Note: the PDK is modified. The flow below ran on IHP SG13G2 with a modified .lib file, in which the cells' delays, pin capacitances and power were randomly rescaled. The results are therefore not those of the original IHP SG13G2. The other PDK files (.lef, .gds, wire RC) are unchanged.

--- config.mk ---
export PLATFORM = ihp-sg13g2
export DESIGN_NAME = seven_seg_refresh_ctrl
export DESIGN_NICKNAME = d
export VERILOG_FILES = /design/src/rtl/seven_seg_refresh_ctrl.sv
export SDC_FILE = /design/constraint.sdc
export NUM_CORES = 1
export LEC_CHECK = 0
export BUFFER_PORTS_ARGS = -buffer_cell sg13g2_buf_2
export CAP_MARGIN = 20
export CELL_PAD_IN_SITES_DETAIL_PLACEMENT = 0
export CELL_PAD_IN_SITES_GLOBAL_PLACEMENT = 1
export CORE_AREA = 20 20 166 169
export CTS_CLUSTER_SIZE = 6
export DETAILED_ROUTE_END_ITERATION = 8
export DIE_AREA = 0 0 186 189
export LIB_FILES = /design/modified/sg13g2_stdcell_typ_1p20V_25C.lib
export MAX_ROUTING_LAYER = Metal4
export PLACE_DENSITY_LB_ADDON = 0.1
export REMOVE_ABC_BUFFERS = 1
export SLEW_MARGIN = 0
export SYNTH_ARGS = -nofsm -noshare
export SYNTH_HDL_FRONTEND = slang
export SYNTH_SLANG_ARGS = --single-unit
--- constraint.sdc ---
create_clock -name CLOCK_50 -period 1.2 [get_ports CLOCK_50]
set_input_delay 0 -clock CLOCK_50 [delete_from_list [all_inputs] [get_ports CLOCK_50]]
set_output_delay 0 -clock CLOCK_50 [all_outputs]
set_load 0.005 [all_outputs]
--- src/rtl/seven_seg_refresh_ctrl.sv ---
// ============================================================================
// Module   : seven_seg_refresh_ctrl
// Brief    : Time-shares one external hex-to-segment decoder across NUM_DIGITS
//            displays. Optional macro: SEVEN_SEG_LEADING_ZERO_BLANK_EN.
// Revision : 1.0 - initial release
// ============================================================================
`default_nettype none

module seven_seg_refresh_ctrl #(
    parameter int NUM_DIGITS = 6
) (
    input  logic                      CLOCK_50,
    input  logic                      reset,
    input  logic                      upd_req,
    input  logic [4*NUM_DIGITS-1:0]   upd_val,
    output logic                      busy,
    output logic                      done,
    output logic [3:0]                dec_val,
    input  logic [7:0]                dec_seg,
    output logic [8*NUM_DIGITS-1:0]   HEX_ALL
);

    localparam logic [1:0] S_IDLE    = 2'd0;
    localparam logic [1:0] S_DRIVE   = 2'd1;
    localparam logic [1:0] S_CAPTURE = 2'd2;
    localparam logic [1:0] S_DONE    = 2'd3;

    localparam logic [2:0] LAST_IDX  = 3'(NUM_DIGITS - 1);

    logic [1:0]                state_q,  state_d;
    logic [2:0]                idx_q,    idx_d;
    logic [4*NUM_DIGITS-1:0]   shadow_q, shadow_d;
    logic [8*NUM_DIGITS-1:0]   hex_q,    hex_d;

    logic [3:0]                cur_nib;
    logic [7:0]                cap_seg;

    always_comb begin
        cur_nib = 4'h0;
        for (int i = 0; i < NUM_DIGITS; i++) begin
            if (idx_q == 3'(i)) cur_nib = shadow_q[4*i +: 4];
        end
    end

`ifdef SEVEN_SEG_LEADING_ZERO_BLANK_EN
    logic lead_zero;

    // Digit 0 is never blanked so a zero value still shows a single "0".
    always_comb begin
        lead_zero = 1'b0;
        for (int i = 1; i < NUM_DIGITS; i++) begin
            if (idx_q == 3'(i) && (shadow_q >> (4*i)) == '0) lead_zero = 1'b1;
        end
    end

    assign cap_seg = lead_zero ? 8'hFF : dec_seg;
`else
    assign cap_seg = dec_seg;
`endif

    always_ff @(posedge CLOCK_50 or posedge reset) begin
        if (reset) begin
            state_q  <= S_IDLE;
            idx_q    <= 3'd0;
            shadow_q <= '0;
            hex_q    <= '1;
        end else begin
            state_q  <= state_d;
            idx_q    <= idx_d;
            shadow_q <= shadow_d;
            hex_q    <= hex_d;
        end
    end

    always_comb begin
        state_d  = state_q;
        idx_d    = idx_q;
        shadow_d = shadow_q;
        hex_d    = hex_q;
        case (state_q)
            S_IDLE: begin
                if (upd_req) begin
                    shadow_d = upd_val;
                    idx_d    = 3'd0;
                    state_d  = S_DRIVE;
                end
            end
            S_DRIVE: state_d = S_CAPTURE;
            S_CAPTURE: begin
                for (int i = 0; i < NUM_DIGITS; i++) begin
                    if (idx_q == 3'(i)) hex_d[8*i +: 8] = cap_seg;
                end
                if (idx_q == LAST_IDX) begin
                    state_d = S_DONE;
                end else begin
                    idx_d   = idx_q + 3'd1;
                    state_d = S_DRIVE;
                end
            end
            S_DONE:  state_d = S_IDLE;
            default: state_d = S_IDLE;
        endcase
    end

    always_comb begin
        busy    = (state_q != S_IDLE);
        done    = (state_q == S_DONE);
        dec_val = 4'h0;
        if (state_q == S_DRIVE || state_q == S_CAPTURE) dec_val = cur_nib;
    end

    assign HEX_ALL = hex_q;

endmodule

`default_nettype wire

--- ihp-sg13g2_excerpts/config.mk ---
# Some lines of ihp-sg13g2/config.mk
# A value set with ?= is a default, which the design's own settings replace.
export DONT_USE_CELLS += \
sg13g2_lgcp_1 \
sg13g2_sighold \
sg13g2_slgcp_1 \
sg13g2_dfrbp_2
export IO_PLACER_V ?= Metal2
export IO_PLACER_H ?= Metal3
export MIN_ROUTING_LAYER    ?= Metal2
export MAX_ROUTING_LAYER    ?= Metal5
--- ihp-sg13g2_excerpts/tech.lef ---
# Some lines of ihp-sg13g2/lef/sg13g2_tech.lef
LAYER Metal2
  TYPE ROUTING ;
  DIRECTION VERTICAL ;
  PITCH 0.48 ;
  WIDTH 0.20 ;
END Metal2
LAYER Metal3
  TYPE ROUTING ;
  DIRECTION HORIZONTAL ;
  PITCH 0.42 ;
  WIDTH 0.20 ;
END Metal3
LAYER Metal4
  TYPE ROUTING ;
  DIRECTION VERTICAL ;
  PITCH 0.48 ;
  WIDTH 0.20 ;
END Metal4
LAYER Metal5
  TYPE ROUTING ;
  DIRECTION HORIZONTAL ;
  PITCH 0.42 ;
  WIDTH 0.20 ;
END Metal5
# Some lines of ihp-sg13g2/lef/sg13g2_stdcell.lef
SITE CoreSite
  CLASS CORE ;
  SIZE 0.48 BY 3.78 ;
END CoreSite
--- ihp-sg13g2_excerpts/setRC.tcl ---
# Some lines of ihp-sg13g2/setRC.tcl
# kohm/um and pF/um, for estimates until the routed wires are extracted.
set_layer_rc -layer Metal2 -resistance 2.53519E-03 -capacitance 1.69121E-04
set_layer_rc -layer Metal3 -resistance 1.54329E-03 -capacitance 1.82832E-04
set_layer_rc -layer Metal4 -resistance 6.31424E-04 -capacitance 1.66454E-04
set_layer_rc -layer Metal5 -resistance 6.84051E-04 -capacitance 8.57431E-05
set_wire_rc -signal -resistance 2.07259E-03 -capacitance 1.73072E-04
set_wire_rc -clock -resistance 2.48603E-03 -capacitance 1.44812E-04
--- ihp-sg13g2_excerpts/modified/cells.lib ---
/* Modified .lib (not the original IHP SG13G2 values) */
/* Excerpt of the modified library that the flow read. Cells: for some kinds of gate, the type with
   the most total area after synthesis (run 1). It also covers part of the worst setup path after
   layout (run 1). Some of that path's arcs have their delay table, with only the index points near
   the path's slews and loads. Where several tables fit an arc's edges, the slowest sets its delay;
   tables that set no delay on this path are left out. The other tables are samples, cut to their
   first index points. Other cells, attributes and tables are omitted. */
/* /design/modified/sg13g2_stdcell_typ_1p20V_25C.lib (modified) */
library (sg13g2_stdcell_typ_1p20V_25C) {
  delay_model : table_lookup;
  capacitive_load_unit (1,pf);
  leakage_power_unit : "1pW";
  time_unit : "1ns";
  voltage_unit : "1V";
  input_threshold_pct_fall : 50;
  input_threshold_pct_rise : 50;
  nom_voltage : 1.2;
  output_threshold_pct_fall : 50;
  output_threshold_pct_rise : 50;
  slew_lower_threshold_pct_fall : 20;
  slew_lower_threshold_pct_rise : 20;
  slew_upper_threshold_pct_fall : 80;
  slew_upper_threshold_pct_rise : 80;
  power_lut_template (POWER_7x7ds1) {
    variable_1 : input_transition_time;
    variable_2 : total_output_net_capacitance;
  }
  lu_table_template (TIMING_DELAY_7x7ds1) {
    variable_1 : input_net_transition;
    variable_2 : total_output_net_capacitance;
  }
  power_lut_template (passive_POWER_7x1ds1) {
    variable_1 : input_transition_time;
  }
  cell (sg13g2_a22oi_1) {
    area : 10.8486;
    cell_leakage_power : 97.2055;
    pin (Y) {
      direction : "output";
      function : "!((A1*A2)+(B1*B2))";
      timing () {
        related_pin : "B1";
        timing_sense : negative_unate;
        timing_type : combinational;
        when : "(A1 * !A2)";
        cell_rise (TIMING_DELAY_7x7ds1) {
          index_1 ("0.0186, 0.0966");
          index_2 ("0.001, 0.0234");
          values ( \
            "0.0541616, 0.179821", \
            "0.0832139, 0.213966" \
          );
        }
      }
    }
    pin (A1) {
      direction : "input";
      capacitance : 0.00263807;
    }
    pin (A2) {
      direction : "input";
      capacitance : 0.00263134;
    }
    pin (B1) {
      direction : "input";
      capacitance : 0.00258219;
    }
    pin (B2) {
      direction : "input";
      capacitance : 0.00256308;
    }
  }
  cell (sg13g2_and4_1) {
    area : 14.5152;
    cell_leakage_power : 141.275;
    pin (X) {
      direction : "output";
      function : "(A*B*C*D)";
      timing () {
        related_pin : "A";
        timing_sense : positive_unate;
        timing_type : combinational;
        cell_rise (TIMING_DELAY_7x7ds1) {
          index_1 ("0.0186, 0.0966, 0.174");
          index_2 ("0.001, 0.0234");
          values ( \
            "0.0876129, 0.15142", \
            "0.110772, 0.175108", \
            "0.129687, 0.194729" \
          );
        }
      }
    }
    pin (A) {
      direction : "input";
      capacitance : 0.00258305;
    }
    pin (B) {
      direction : "input";
      capacitance : 0.00272041;
    }
    pin (C) {
      direction : "input";
      capacitance : 0.0027154;
    }
    pin (D) {
      direction : "input";
      capacitance : 0.00272407;
    }
  }
  cell (sg13g2_buf_8) {
    area : 23.5872;
    cell_leakage_power : 727.325;
    pin (X) {
      direction : "output";
      function : "A";
      timing () {
        related_pin : "A";
        timing_sense : positive_unate;
        timing_type : combinational;
        cell_rise (TIMING_DELAY_7x7ds1) {
          index_1 ("0.0966, 0.174");
          index_2 ("0.001, 0.1872");
          values ( \
            "0.10492, 0.187818", \
            "0.132469, 0.217567" \
          );
        }
      }
    }
    pin (A) {
      direction : "input";
      capacitance : 0.00813749;
    }
  }
  cell (sg13g2_dfrbpq_1) {
    area : 48.9888;
    cell_leakage_power : 602.409;
    pin (Q) {
      direction : "output";
      function : "IQ";
    }
    pin (CLK) {
      direction : "input";
      capacitance : 0.00224344;
      internal_power () {
        rise_power (passive_POWER_7x1ds1) {
          index_1 ("0.0186, 0.0966");
          values ( \
            "0.00762229, 0.00735574" \
          );
        }
      }
    }
    pin (D) {
      direction : "input";
      capacitance : 0.00114989;
    }
    pin (RESET_B) {
      direction : "input";
      capacitance : 0.00412019;
    }
    ff (IQ,IQN) {
      clear : "RESET_B'";
      clocked_on : "CLK";
      next_state : "D";
    }
  }
  cell (sg13g2_dfrbpq_2) {
    area : 50.8032;
    pin (Q) {
      direction : "output";
      function : "IQ";
      timing () {
        related_pin : "CLK";
        timing_sense : non_unate;
        timing_type : rising_edge;
        cell_rise (TIMING_DELAY_7x7ds1) {
          index_1 ("0.0186, 0.0966");
          index_2 ("0.001, 0.0468");
          values ( \
            "0.207674, 0.296664", \
            "0.254235, 0.343213" \
          );
        }
      }
    }
    pin (CLK) {
      direction : "input";
      capacitance : 0.00225104;
    }
    pin (D) {
      direction : "input";
      capacitance : 0.00115286;
    }
    pin (RESET_B) {
      direction : "input";
      capacitance : 0.00415588;
    }
    ff (IQ,IQN) {
      clear : "RESET_B'";
      clocked_on : "CLK";
      next_state : "D";
    }
  }
  cell (sg13g2_inv_1) {
    area : 5.4432;
    cell_leakage_power : 44.7323;
    pin (Y) {
      direction : "output";
      function : "!(A)";
      timing () {
        related_pin : "A";
        timing_sense : negative_unate;
        timing_type : combinational;
        cell_rise (TIMING_DELAY_7x7ds1) {
          index_1 ("0.0186, 0.0966");
          index_2 ("0.001, 0.0234");
          values ( \
            "0.0180969, 0.0747093", \
            "0.0350534, 0.112094" \
          );
        }
      }
      internal_power () {
        related_pin : "A";
        rise_power (POWER_7x7ds1) {
          index_1 ("0.0186, 0.0966, 0.174");
          index_2 ("0.001, 0.0234");
          values ( \
            "0.000971757, 0.00124962", \
            "0.000971469, 0.00109494", \
            "0.0010889, 0.0010593" \
          );
        }
      }
    }
    pin (A) {
      direction : "input";
      capacitance : 0.00332624;
    }
  }
  cell (sg13g2_mux2_1) {
    area : 18.144;
    cell_leakage_power : 206.925;
    pin (X) {
      direction : "output";
      function : "(!S*A0)+(S*A1)";
      internal_power () {
        related_pin : "S";
        rise_power (POWER_7x7ds1) {
          index_1 ("0.0186, 0.0966");
          index_2 ("0.001, 0.0234");
          values ( \
            "0.00553683, 0.005769", \
            "0.00548111, 0.00570151" \
          );
        }
      }
    }
    pin (A0) {
      direction : "input";
      capacitance : 0.00255811;
    }
    pin (A1) {
      direction : "input";
      capacitance : 0.00265384;
    }
    pin (S) {
      direction : "input";
      capacitance : 0.00464629;
    }
  }
  cell (sg13g2_mux4_1) {
    area : 38.1024;
    pin (X) {
      direction : "output";
      function : "(A0*(!S0*!S1))+(A1*(S0*!S1))+(A2*(!S0*S1))+(A3*(S0*S1))";
      timing () {
        related_pin : "S0";
        timing_sense : negative_unate;
        timing_type : combinational;
        when : "(A2 * !A3 * S1)";
        cell_fall (TIMING_DELAY_7x7ds1) {
          index_1 ("0.0186, 0.0966");
          index_2 ("0.001, 0.0234");
          values ( \
            "0.140281, 0.198561", \
            "0.168788, 0.226966" \
          );
        }
      }
    }
    pin (A0) {
      direction : "input";
      capacitance : 0.00255981;
    }
    pin (A1) {
      direction : "input";
      capacitance : 0.00253896;
    }
    pin (A2) {
      direction : "input";
      capacitance : 0.00255857;
    }
    pin (A3) {
      direction : "input";
      capacitance : 0.00261539;
    }
    pin (S0) {
      direction : "input";
      capacitance : 0.00758888;
    }
    pin (S1) {
      direction : "input";
      capacitance : 0.00461661;
    }
  }
  cell (sg13g2_nand3_1) {
    area : 9.072;
    cell_leakage_power : 75.8508;
    pin (Y) {
      direction : "output";
      function : "!(A*B*C)";
      timing () {
        related_pin : "A";
        timing_sense : negative_unate;
        timing_type : combinational;
        cell_rise (TIMING_DELAY_7x7ds1) {
          index_1 ("0.0186, 0.0966");
          index_2 ("0.001, 0.0234");
          values ( \
            "0.0256186, 0.0893872", \
            "0.0492942, 0.132368" \
          );
        }
      }
    }
    pin (A) {
      direction : "input";
      capacitance : 0.00331174;
    }
    pin (B) {
      direction : "input";
      capacitance : 0.00346091;
    }
    pin (C) {
      direction : "input";
      capacitance : 0.00342605;
    }
  }
  cell (sg13g2_nor2_1) {
    area : 7.2576;
    cell_leakage_power : 116.922;
    pin (Y) {
      direction : "output";
      function : "!(A+B)";
      timing () {
        related_pin : "B";
        timing_sense : negative_unate;
        timing_type : combinational;
        cell_fall (TIMING_DELAY_7x7ds1) {
          index_1 ("0.0186, 0.0966, 0.174");
          index_2 ("0.001, 0.0234");
          values ( \
            "0.0162346, 0.054568", \
            "0.0319654, 0.0886379", \
            "0.0403623, 0.114076" \
          );
        }
      }
    }
    pin (A) {
      direction : "input";
      capacitance : 0.00307109;
    }
    pin (B) {
      direction : "input";
      capacitance : 0.00294825;
    }
  }
  cell (sg13g2_o21ai_1) {
    area : 9.072;
    cell_leakage_power : 191.226;
    pin (Y) {
      direction : "output";
      function : "!((A1+A2)*B1)";
      timing () {
        related_pin : "A1";
        timing_sense : negative_unate;
        timing_type : combinational;
        cell_rise (TIMING_DELAY_7x7ds1) {
          index_1 ("0.0186, 0.0966");
          index_2 ("0.001, 0.0234, 0.039");
          values ( \
            "0.0441154, 0.147594, 0.218449", \
            "0.0629299, 0.168981, 0.240024" \
          );
        }
      }
    }
    pin (A1) {
      direction : "input";
      capacitance : 0.00397843;
    }
    pin (A2) {
      direction : "input";
      capacitance : 0.00394191;
    }
    pin (B1) {
      direction : "input";
      capacitance : 0.00378736;
    }
  }
  cell (sg13g2_or2_2) {
    area : 10.8864;
    cell_leakage_power : 151.307;
    pin (X) {
      direction : "output";
      function : "(A+B)";
      timing () {
        related_pin : "A";
        timing_sense : positive_unate;
        timing_type : combinational;
        cell_rise (TIMING_DELAY_7x7ds1) {
          index_1 ("0.0186, 0.0966");
          index_2 ("0.001, 0.0468, 0.078");
          values ( \
            "0.0692405, 0.143714, 0.189115", \
            "0.112447, 0.18772, 0.233102" \
          );
        }
      }
    }
    pin (A) {
      direction : "input";
      capacitance : 0.00206312;
    }
    pin (B) {
      direction : "input";
      capacitance : 0.00191825;
    }
  }
  cell (sg13g2_xnor2_1) {
    area : 14.5152;
    cell_leakage_power : 282.412;
    pin (Y) {
      direction : "output";
      function : "!(A^B)";
      timing () {
        related_pin : "A";
        timing_sense : non_unate;
        timing_type : combinational;
        cell_rise (TIMING_DELAY_7x7ds1) {
          index_1 ("0.0186, 0.0966");
          index_2 ("0.001, 0.0234");
          values ( \
            "0.0495005, 0.169638", \
            "0.0745634, 0.198911" \
          );
        }
      }
    }
    pin (A) {
      direction : "input";
      capacitance : 0.00646506;
    }
    pin (B) {
      direction : "input";
      capacitance : 0.00585156;
    }
  }
}
Results with the modified .lib:
-- Use of the excerpt's cells after synthesis (run 1)
- instances and area (library cell ; count ; area of all instances (sq um)):
    dfrbpq_1 ; 77 ; 3772.1
    mux2_1 ; 73 ; 1324.5
    inv_1 ; 63 ; 342.9
    mux4_1 ; 4 ; 152.4
    buf_8 ; 3 ; 70.8
    o21ai_1 ; 7 ; 63.5
    nor2_1 ; 8 ; 58.1
    a22oi_1 ; 4 ; 43.4
    nand3_1 ; 3 ; 27.2
    or2_2 ; 2 ; 21.8
    and4_1 ; 1 ; 14.5
    xnor2_1 ; 1 ; 14.5
    types not in the excerpt (12) ; 24 ; 333.8
    all cells ; 270 ; 6239.6

-- Cell delays on the worst setup path of the routed design (run 1)
With extracted wires. A load is pins plus wire; the timer also models wire resistance, so a delay can differ from the table's value at that load.
- kind: register to output
- clock arrival at the launching flip-flop: 0.3163 ns
- arcs (library cell ; arc ; edges ; wire delay to the input (ns) ; input transition (ns) ; load capacitance (pF) ; cell delay (ns) ; arrival at the output (ns)):
    dfrbpq_2 ; CLK->Q ; rise->rise ; 0.0000 ; 0.0318 ; 0.0376 ; 0.2863 ; 0.6026
    buf_8 ; A->X ; rise->rise ; 0.0008 ; 0.1074 ; 0.0736 ; 0.1402 ; 0.7436
    mux4_1 ; S0->X ; rise->fall ; 0.0014 ; 0.0572 ; 0.0081 ; 0.1728 ; 0.9177
    a22oi_1 ; B1->Y ; fall->rise ; 0.0001 ; 0.0376 ; 0.0039 ; 0.0775 ; 0.9953
    nor2_1 ; B->Y ; rise->fall ; 0.0000 ; 0.0703 ; 0.0047 ; 0.0350 ; 1.0304
    buf_2 ; A->X ; fall->fall ; 0.0000 ; 0.0383 ; 0.0107 ; 0.0933 ; 1.1237
- data arrival time: 1.1239 ns
- required time: 1.2000 ns
- slack: 0.0761 ns

Results with the modified .lib:
==> results of run 1 <==
-- path summary, 6_finish.rpt --
check	start	to	cells past startpoint
max	idx_q[0]$_DFFE_PP0P_	dec_val[3]	5
min	upd_val[4]	shadow_q[4]$_DFFE_PP0P_	3
max reg2reg	state_q[1]$_DFFE_PP0P_	shadow_q[2]$_DFFE_PP0P_	4
min reg2reg	shadow_q[8]$_DFFE_PP0P_	shadow_q[8]$_DFFE_PP0P_	1
max in group asynchronous	reset	HEX_ALL[39]$_DFFE_PP1P_	5
min in group asynchronous	reset	HEX_ALL[38]$_DFFE_PP1P_	3
-- critical path, cell delays in order (launching register included) --
cell and delay [ns]:
dfrbpq_2 0.29, buf_8 0.14, mux4_1 0.17, a22oi_1 0.08, nor2_1 0.03, buf_2 0.09
-- repair_timing --
| item | in CTS | in global routing |
|---|---|---|
| endpoints found under the setup margin | 4 | 4 |
| hold endpoints to repair | 77 | 0 |
| pin swaps | 0 | 1 |
| gates resized for setup | 5 | 7 |
| hold buffers | 34 | 0 |
| setup buffers | 0 | 3 |
-- state kept, by name (all words and copies together) (netlist names) --
signal,count
state_q,2
shadow_q,24
HEX_ALL,48
idx_q,3
-- metrics by stage --
step / worst slack, ns / instance area, um2 / total power, mW / util, %
after floorplan: -0.115 / 6030 / 5.21 / -
after global placement: 0.150 / 7080 / 6.55 / 33.9
after detailed placement: 0.121 / 7080 / 6.56 / 33.9
after CTS: 0.0411 / 8430 / 9.63 / 40.4
after global routing: -0.00560 / 8480 / 10.1 / 40.6
final: 0.0761 / 8480 / 9.49 / 40.6
-- cells by family (layout without fill, tap and decap cells) --
| kind of cell | Yosys count | in the layout | synth area share [%] |
|---|---|---|---|
| AOI/OAI and AO/OA | 12 | 12 | 1.86 |
| DFF | 77 | 77 | 60.5 |
| muxes | 81 | 81 | 24.9 |
| buffers and inverters | 75 | 238 | 8.87 |
| xor gates and xnor gates | 1 | 1 | 0.233 |
| and+or+nand+nor | 24 | 24 | 3.63 |
-- cells in the mapped netlist, types with 3 or more instances --
master / number
nand3_1: 3
buf_8: 3
mux2_1: 73
a22oi_1: 4
buf_4: 4
o21ai_1: 7
nor2_1: 8
mux2_2: 4
inv_1: 63
dfrbpq_1: 77
buf_2: 4
nor2b_1: 4
mux4_1: 4
-- layout make-up --
class / instances / area [um2]
clock buffers: 20 / 777
inverters: 63 / 343
repair buffers: 155 / 1670
flip-flops and latches: 77 / 3780
multi-input cells: 118 / 1910
fillers: 1265 / 12400
-- metal layers --
metal / global-route usage [%] / vias up
Metal1: - / 1266
Metal2: 11.5 / 968
Metal3: 8.65 / 0
Metal4: 0 / 0
Metal5: - / -
-- power by group through the flow --
stage	Sequential, mW	Combinational, mW	Clock (mW)
after floorplan	3.95	1.26	0
after global placement	4.08	2.47	0
after detailed placement	4.08	2.48	0
after CTS	4.07	2.58	2.98
after global routing	4.16	2.89	3.08
final	4.02	2.54	2.92
==> summary.md, run 1 <==
| Metric | Value |
|---|---|
| Metal4 wire len | 0 um |
| Max-slew violations | 0 |
| Dpl cells | 376 |
| Vias | 2234 |
| Clk pwr share | 30.8% |
| Die Width | roughly 190 um |
| Fin cells | 433 |
| DR DRC count | 0 |
| Comb pwr share | 26.8% |
| GP Congestion | 0.636 |
| NumNets Final | 467 |
| Max Clk Rate | 890 MHz |
| Pwr dens | 1120 mW/mm2 |
| Die Area | approximately 0.035 mm2 |
| Port Buf Inserts | 88 |
| CTS tree | built |
| Grt ovf | 0 |
| Synthesized flop and latch total | 77 |
| Antenna violations before repair | 0 |
| Top post-synthesis cells by area | dfrbpq_1, mux2_1, inv_1, mux4_1, mux2_2 |
| Sw Pwr | 2.31 mW |
| Most frequent cells in the layout | buf_2, dfrbpq_1, mux2_1, inv_1, dlygate4sd3_1 |
| Max-fanout violation count | 1 |
| FF-to-FF setup slack | 0.10 ns |
| Clk buf depth | 2 |
| Cells after Synth | 270 |
| Area grow syn2layout | 36.0% |
| Initial Utilization | 29.9% |
| Startpoint Class | flop |
| Share of layout cells above drive strength 1 | 31.2% |
| Row cnt | 38 |
| Post-synthesis sequential area ratio | 60.5% |
| Tcrit/Tclk final | 93.7% |
| Antenna Diode Count | 0 |
| DR vias/cell | 5.16 |
| Post-synth top area share | between 60% and 70% |
| Yosys warnings | 1 |
| Final Hold Vio Count | 0 |
| Wire per inst | ~30 um |
| DRT antenna net count | 0 |
| Slew HR | 91.4% |
| Die Ht | 189 um |
| Initial DRC count | 60 |
| Status | finished, violations left |
| WL Metal2 | 6580 um |
| Gr usage total | 6.87% |
| Worst VDD drop | 12.6 mV |
| Drt first pass iters | 3 |
| Cell variety after synth | 24 |
| Max cap viols | 0 |
| Highest metal used | Metal3 |
| TritonCTS buffer count | 17 |
| Vias in the first global route | around 2700 |
| CTS H-Tree Depth | 4 |
| Reg power frac | 42.4% |
| Final HPWL DP | ~9500 um |
| WHS | 0.264 ns |
| Total Routed Length | 12700 um |
| Core Area | about 0.021 mm2 |
| Kind of end point of the critical path | output pin |
| Internal power | 7.18 mW |
| Ports | just under 90 |
| Largest fanout on the critical path | 8 |
| Critical Path RT | 1.20 ns |
| Cell leakage power | 715 nW |
| Worst min-delay path class | input port to flop |
| Clock Skew | 0.0122 ns |
| Clock root buffer | buf_8 |
| Worst-Skew Late Latency | 0.33 ns |
| Setup violators final | 0 |
| Setup total negative slack | 0 ns |
| Largest net degree at the start of global routing | 17 |
| WP data arrival | 1.12 ns |
| Prevailing post-synth register cell | dfrbpq_1 |
| Clock sinks | 77 |
| Yosys top cell by area | dfrbpq_1 |
| Tap Count | 0 |
| Fin crit period | 1.12 ns |
| First-pass GRT wire length | 19000 um |
| Clk slew on worst S/H paths | around 0.030 ns |
| Most common cell after layout, fill and taps aside | buf_2 |
| Worst Tran Pin Value | 0.215 ns |
| Avg Cell Area, Syn | around 23 um2 |
| Switching Fraction | 24.3% |
| Kind of critical path | flop to output pin |
| Failing checks | fanout limit |
| Metal3 wire length | 6100 um |
| Post-Syn Area | between 0.006 and 0.007 mm2 |
Power figures use the tool's default switching activity.
==> run 2, diff against run 1 <==
--- a/config.mk
+++ b/config.mk
@@ -10,6 +10,7 @@
 export CELL_PAD_IN_SITES_DETAIL_PLACEMENT = 0
 export CELL_PAD_IN_SITES_GLOBAL_PLACEMENT = 1
 export CORE_AREA = 20 20 166 169
+export CTS_BUF_LIST = sg13g2_buf_16
 export CTS_CLUSTER_SIZE = 6
 export DETAILED_ROUTE_END_ITERATION = 8
 export DIE_AREA = 0 0 186 189
Results with the modified .lib:
==> summary.md, run 2 (synthesis gave the netlist of run 1 again) <==
| Metric | Value |
|---|---|
| Max-slew violations | 0 (unchanged) |
| Total Routed Length | 12600 um (-0.50%) |
| Ports | 89 (unchanged) |
| Dpl cells | 376 (unchanged) |
| Startpoint Class | flop |
| Worst-Skew Late Latency | 0.24 ns (-0.09 ns) |
| Initial DRC count | 68 (+13%) |
| Die Area | 0.0352 mm2 (unchanged) |
| NumNets Final | 460 (-1.5%) |
| Finished Core Util | 40.1% (-0.52 points) |
| RSZ-0062 raised after global routing | false |
| DR vias/cell | 5.19 (+0.55%) |
| Clk slew on worst S/H paths | 0.03 ns (about the same) |
| TritonCTS buffer count | 17 (unchanged) |
| WHS | 0.0205 ns (-0.244 ns) |
| Setup violators final | 0 (unchanged) |
| Clock Skew | 0.0125 ns (+0.000211 ns) |
| Cell leakage power | 718 nW (+0.43%) |
| DR DRC count | 0 (unchanged) |
| Metal4 wire len | 0 um (unchanged) |
| Worst min-delay path class | input port to flop |
| Critical Path RT | 1.20 ns (about the same) |
| Kind of end point of the critical path | output pin |
| Metal3 wire length | 6090 um (-0.13%) |
| Worst Tran Pin Value | 0.218 ns (+0.00301 ns) |
| Max cap viols | 0 (unchanged) |
| Die Ht | 189 um (unchanged) |
| Worst VDD drop | 12.8 mV (+1.2%) |
| DRT antenna net count | 0 (unchanged) |
| Grt ovf | 0 (unchanged) |
| Wire per inst | 29.6 um (+1.1%) |
| Setup slack after layout | 0.0924 ns (+0.0163 ns) |
| Antenna violations before repair | 0 (unchanged) |
| Tap Count | 0 (unchanged) |
| Clock sinks | 77 (unchanged) |
| Slew HR | 91.3% (-0.12 points) |
| Status | finished, violations left |
| Largest net degree at the start of global routing | 17 (unchanged) |
| Vias | 2210 (-1.1%) |
| Fin cells | 426 (-1.6%) |
| R2R Path Start | state_q[1]$_DFFE_PP0P_ |
| Share of layout cells above drive strength 1 | 30.0% (-1.1 points) |
| WP data arrival | 1.11 ns (about the same) |
| Largest fanout on the critical path | 8 (unchanged) |
| Final Hold Vio Count | 0 (unchanged) |
| Setup total negative slack | 0 ns (unchanged) |
| Most frequent cells in the layout | buf_2, dfrbpq_1, mux2_1, inv_1, dlygate4sd3_1 |
| Drt first pass iters | 3 (unchanged) |
| Final HPWL DP | 9470 um (unchanged) |
| Failing checks | fanout limit |
| Pwr dens | 1120 mW/mm2 (+0.51%) |
| CTS tree | built |
| Core Area | 0.0209 mm2 (unchanged) |
| Vias in the first global route | 2670 (-0.78%) |
| Max reg flops | 48 (unchanged) |
| Final Instance Area | 0.00838 mm2 (-1.3%) |
| Die Width | 186 um (unchanged) |
| Most common cell after layout, fill and taps aside | buf_2 |
| Clock root buffer | buf_16 |
| First-pass GRT wire length | 18900 um (-0.34%) |
| Row cnt | 38 (unchanged) |
| Port Buf Inserts | 88 (unchanged) |
| CTS H-Tree Depth | 4 (unchanged) |
| Max-fanout violation count | 1 (unchanged) |
| Fin crit period | 1.11 ns (-0.0163 ns) |
| Kind of critical path | flop to output pin |
| Area grow syn2layout | 34.2% |
| Worst setup path startpoint | idx_q[0]$_DFFE_PP0P_ |
| WL Metal2 | 6530 um (-0.82%) |
| Tcrit/Tclk final | 92.3% (-1.4 points) |
| Antenna Diode Count | 0 (unchanged) |
| Max Clk Rate | 903 MHz (+1.5%) |
| Min-delay src | dec_seg[5] |
| Clk buf depth | 2 (unchanged) |
| Gr usage total | 6.85% (-0.023 points) |
| Pre-CTS setup slack | 0.121 ns (unchanged) |
| Tot Pwr | 9.41 mW (-0.78%) |
| Initial Utilization | 29.9% (unchanged) |
| Cell Area, Placed | 0.00708 mm2 (unchanged) |
| Post-CTS Setup Repair Bufs | 0 (unchanged) |
| GP Congestion | 0.636 (unchanged) |
run 2: cell types whose count changed in the layout (fill, tap and decap cells not counted), sizes merged:
cell and change:
buf -6, dlygate4sd3 -4, inv +3
run 2: area by class of cell:
| class | count | area (um2) |
|---|---|---|
| Fill cell | 1273 | 12500 |
| Sequential cell | 77 | 3770 |
| Multi-Input combinational cell | 118 | 1910 |
| Timing Repair Buffer | 148 | 1560 |
| Clock buffer | 17 | 771 |
| Inverter | 63 | 343 |
| Clock inverter | 3 | 16.3 |
run 2: per-layer routing:
| layer | global-route usage (%) | up-vias | part of all wire, % |
|---|---|---|---|
| Metal1 | - | 1251 | - |
| Metal2 | 11.5 | 959 | 52 |
| Metal3 | 8.62 | 0 | 48 |
| Metal4 | 0 | 0 | 0 |
| Metal5 | - | - | 0 |
run 2: path summary, 6_finish.rpt:
path | end | slack, ns | depth (start not counted)
min in group asynchronous | HEX_ALL[38]$_DFFE_PP1P_ | 0.06 | 2
max | dec_val[3] | 0.09 | 5
max reg2reg | shadow_q[2]$_DFFE_PP0P_ | 0.14 | 4
min reg2reg | shadow_q[8]$_DFFE_PP0P_ | 0.33 | 1
max in group asynchronous | HEX_ALL[39]$_DFFE_PP1P_ | 0.68 | 4
min | HEX_ALL[29]$_DFFE_PP1P_ | 0.02 | 3
run 2: report_power, final:
part / switching [mW] / internal (mW)
combinational: 1.06 / 1.41
sequential: 0.445 / 3.58
clock: 0.794 / 2.12
run 2: timing repair:
action,CTS,global route
gates resized for setup,2,3
pin swaps,0,1
endpoints found under the setup margin,4,4
hold buffers,24,6
endpoints found under the hold margin,24,22
run 2: worst max-delay path: stages (launching register included):
cell and delay, ns:
dfrbpq_1 0.33, buf_8 0.17, mux4_1 0.17, a22oi_1 0.08, nor2_1 0.04, buf_2 0.09
==> run 3, diff against run 2 <==
--- a/config.mk
+++ b/config.mk
@@ -9,11 +9,11 @@
 export CAP_MARGIN = 20
 export CELL_PAD_IN_SITES_DETAIL_PLACEMENT = 0
 export CELL_PAD_IN_SITES_GLOBAL_PLACEMENT = 1
-export CORE_AREA = 20 20 166 169
+export CORE_AREA = 20 20 155 158
 export CTS_BUF_LIST = sg13g2_buf_16
 export CTS_CLUSTER_SIZE = 6
 export DETAILED_ROUTE_END_ITERATION = 8
-export DIE_AREA = 0 0 186 189
+export DIE_AREA = 0 0 175 178
 export LIB_FILES = /design/modified/sg13g2_stdcell_typ_1p20V_25C.lib
 export MAX_ROUTING_LAYER = Metal4
 export PLACE_DENSITY_LB_ADDON = 0.1
Results with the modified .lib:
==> summary.md, run 3 (synthesis gave the netlist of run 1 again) <==
| Metric | Value |
|---|---|
| Status | finished, violations left |
| Failing checks | fanout limit |
| First-pass GRT wire length | 18300 um (-3.2%) |
| Critical Path RT | 1.29 ns (+0.09 ns) |
| RSZ-0062 raised after global routing | false |
| Antenna violations before repair | 0 (unchanged) |
| Clock Skew | 0.00845 ns (-0.00401 ns) |
| Kind of end point of the critical path | flop |
| Internal power | 7.11 mW (about the same) |
| Cell leakage power | 564 nW (-21%) |
| Max-slew violations | 0 (unchanged) |
| Kind of critical path | flop to flop |
| Slew HR | 90.8% (-0.45 points) |
| R2R Path Start | state_q[1]$_DFFE_PP0P_ |
| Final HPWL DP | 9440 um (-0.33%) |
| Largest fanout on the critical path | 8 (unchanged) |
| Worst VDD drop | 13.1 mV (+3.0%) |
| Initial DRC count | 82 (+21%) |
| Switching Fraction | 24.3% (-0.15 points) |
| CTS tree | built |
| Area grow syn2layout | 33.6% |
| Tot Pwr | 9.39 mW (-0.23%) |
| TritonCTS buffer count | 17 (unchanged) |
| WP data arrival | 1.20 ns (+0.09 ns) |
| Wire per inst | 28.5 um (-3.8%) |
| Sw Pwr | 2.28 mW (-0.84%) |
| DR DRC count | 0 (unchanged) |
| Clk pwr share | 30.7% (-0.3 points) |
| Die Width | 175 um (-5.9%) |
| Max cap viols | 0 (unchanged) |
| Core Area | 0.0178 mm2 (-15%) |
| CTS H-Tree Depth | 4 (unchanged) |
| Grt ovf | 0 (unchanged) |
| Worst-Skew Late Latency | 0.24 ns (about the same) |
| Max reg flops | 48 (unchanged) |
| Clock root buffer | buf_16 |
| WHS | 0.0130 ns (-0.00756 ns) |
| Drt first pass iters | 3 (unchanged) |
| Tap Count | 0 (unchanged) |
| Fin crit period | 1.11 ns (+0.00272 ns) |
| Vias | 2178 (-1.4%) |
| Clock sinks | 77 (unchanged) |
| Share of layout cells above drive strength 1 | 30.0% (-0.094 points) |
| Layout fillers | 1015 (-20%) |
| Vias in the first global route | 2601 (-2.6%) |
| Antenna Diode Count | 0 (unchanged) |
| Port Buf Inserts | 88 (unchanged) |
| Max-fanout violation count | 1 (unchanged) |
| Most common cell after layout, fill and taps aside | buf_2 |
| Die Area | 0.0312 mm2 (-11%) |
| Gr usage total | 7.57% (+0.71 points) |
| Row cnt | 35 (-7.9%) |
| Largest net degree at the start of global routing | 17 (unchanged) |
| Initial Utilization | 35.1% (+5.2 points) |
| Total Routed Length | 12100 um (-4.3%) |
| Ports | 89 (unchanged) |
| Most frequent cells in the layout | buf_2, dfrbpq_1, mux2_1, inv_1, dlygate4sd3_1 |
| Reg power frac | 43.1% (+0.3 points) |
| DR vias/cell | 5.14 (-0.98%) |
| NumNets Final | 458 (-0.43%) |
| Setup violators final | 0 (unchanged) |
| GP Congestion | 0.647 (+1.8%) |
| Die Ht | 178 um (-5.8%) |
| Startpoint Class | flop |
| Worst setup path startpoint | state_q[1]$_DFFE_PP0P_ |
| Comb pwr share | 26.2% (about the same) |
| Pwr dens | 1130 mW/mm2 (+0.27%) |
| Post-CTS Setup Repair Bufs | 0 (unchanged) |
| Worst min-delay path class | input port to flop |
| DRT antenna net count | 0 (unchanged) |
| Final Hold Vio Count | 0 (unchanged) |
| Worst Tran Pin Value | 0.230 ns (+0.0112 ns) |
| Tcrit/Tclk final | 92.5% (+0.23 points) |
| Finished Core Util | 46.9% (+6.8 points) |
| Min-delay src | dec_seg[2] |
| Clk slew on worst S/H paths | 0.03 ns (about the same) |
| Clk buf depth | 2 (unchanged) |
| Max Clk Rate | 901 MHz (-0.24%) |
[run 3: changes by cell type in the layout (fill, tap and decap cells not counted), sizes merged]
| cell | delta |
|---|---|
| dlygate4sd3 | -4 |
| buf | +2 |
[run 3: path summary, 6_finish.rpt]
kind                       slack, ns                       end  depth (start not counted)
setup / recovery                0.09  shadow_q[14]$_DFFE_PP0P_                          5
hold / removal                  0.01   HEX_ALL[10]$_DFFE_PP1P_                          3
setup reg to reg                0.09  shadow_q[14]$_DFFE_PP0P_                          5
hold reg to reg                 0.33    HEX_ALL[2]$_DFFE_PP1P_                          1
max in group asynchronous       0.65  shadow_q[14]$_DFFE_PP0P_                          4
min in group asynchronous       0.09    HEX_ALL[3]$_DFFE_PP1P_                          2
[run 3: timing repair]
item	4_1_cts	5_1_grt
hold buffers	25	1
endpoints found under the setup margin	12	7
gates resized for setup	3	2
endpoints found under the hold margin	25	3
[run 3: power by group through the flow]
stage               combinational (mW)  sequential, mW  clock (mW)
global placement                  2.44            4.09           0
CTS                               2.55            4.08        2.93
finish                            2.46            4.05        2.88
global route                      2.78            4.18        3.04
detailed placement                2.47            4.09           0
floorplan                         1.26            3.95           0
[run 3: cell type report]
cell class                      instances  area, um2  share of cell area (%)
Sequential cell                        77       3770                    45.3
Inverter                               63        343                    4.11
Clock inverter                          3       16.3                   0.196
Clock buffer                           17        771                    9.25
Timing Repair Buffer                  146       1520                    18.2
Multi-Input combinational cell        118       1910                    23.0
[run 3: critical path, stage by stage (launching register included)]
cell and delay [ns]:
dfrbpq_1 0.27, or2_2 0.18, nor2_2 0.11, buf_8 0.13
buf_4 0.14, mux2_2 0.13
[run 3: through the flow]
stage	setup WS [ns]	std cells	area, um2	setup TNS (ns)
6_report	0.0897	424	8330	0
3_3_place_gp	0.199	377	7090	0
3_5_place_dp	-0.0336	379	7110	-0.178
4_1_cts	0.0396	424	8320	0
2_1_floorplan	-0.115	258	6030	-5.63
5_1_grt	0.0102	424	8330	0
[run 3: routing by layer]
metal   vias to the layer above  wire, um  GRT usage [%]
Metal5                        -         0              -
Metal4                        0         3              0
Metal3                        2      5530           8.80
Metal2                      929      6540           13.5
Metal1                     1247         -              -
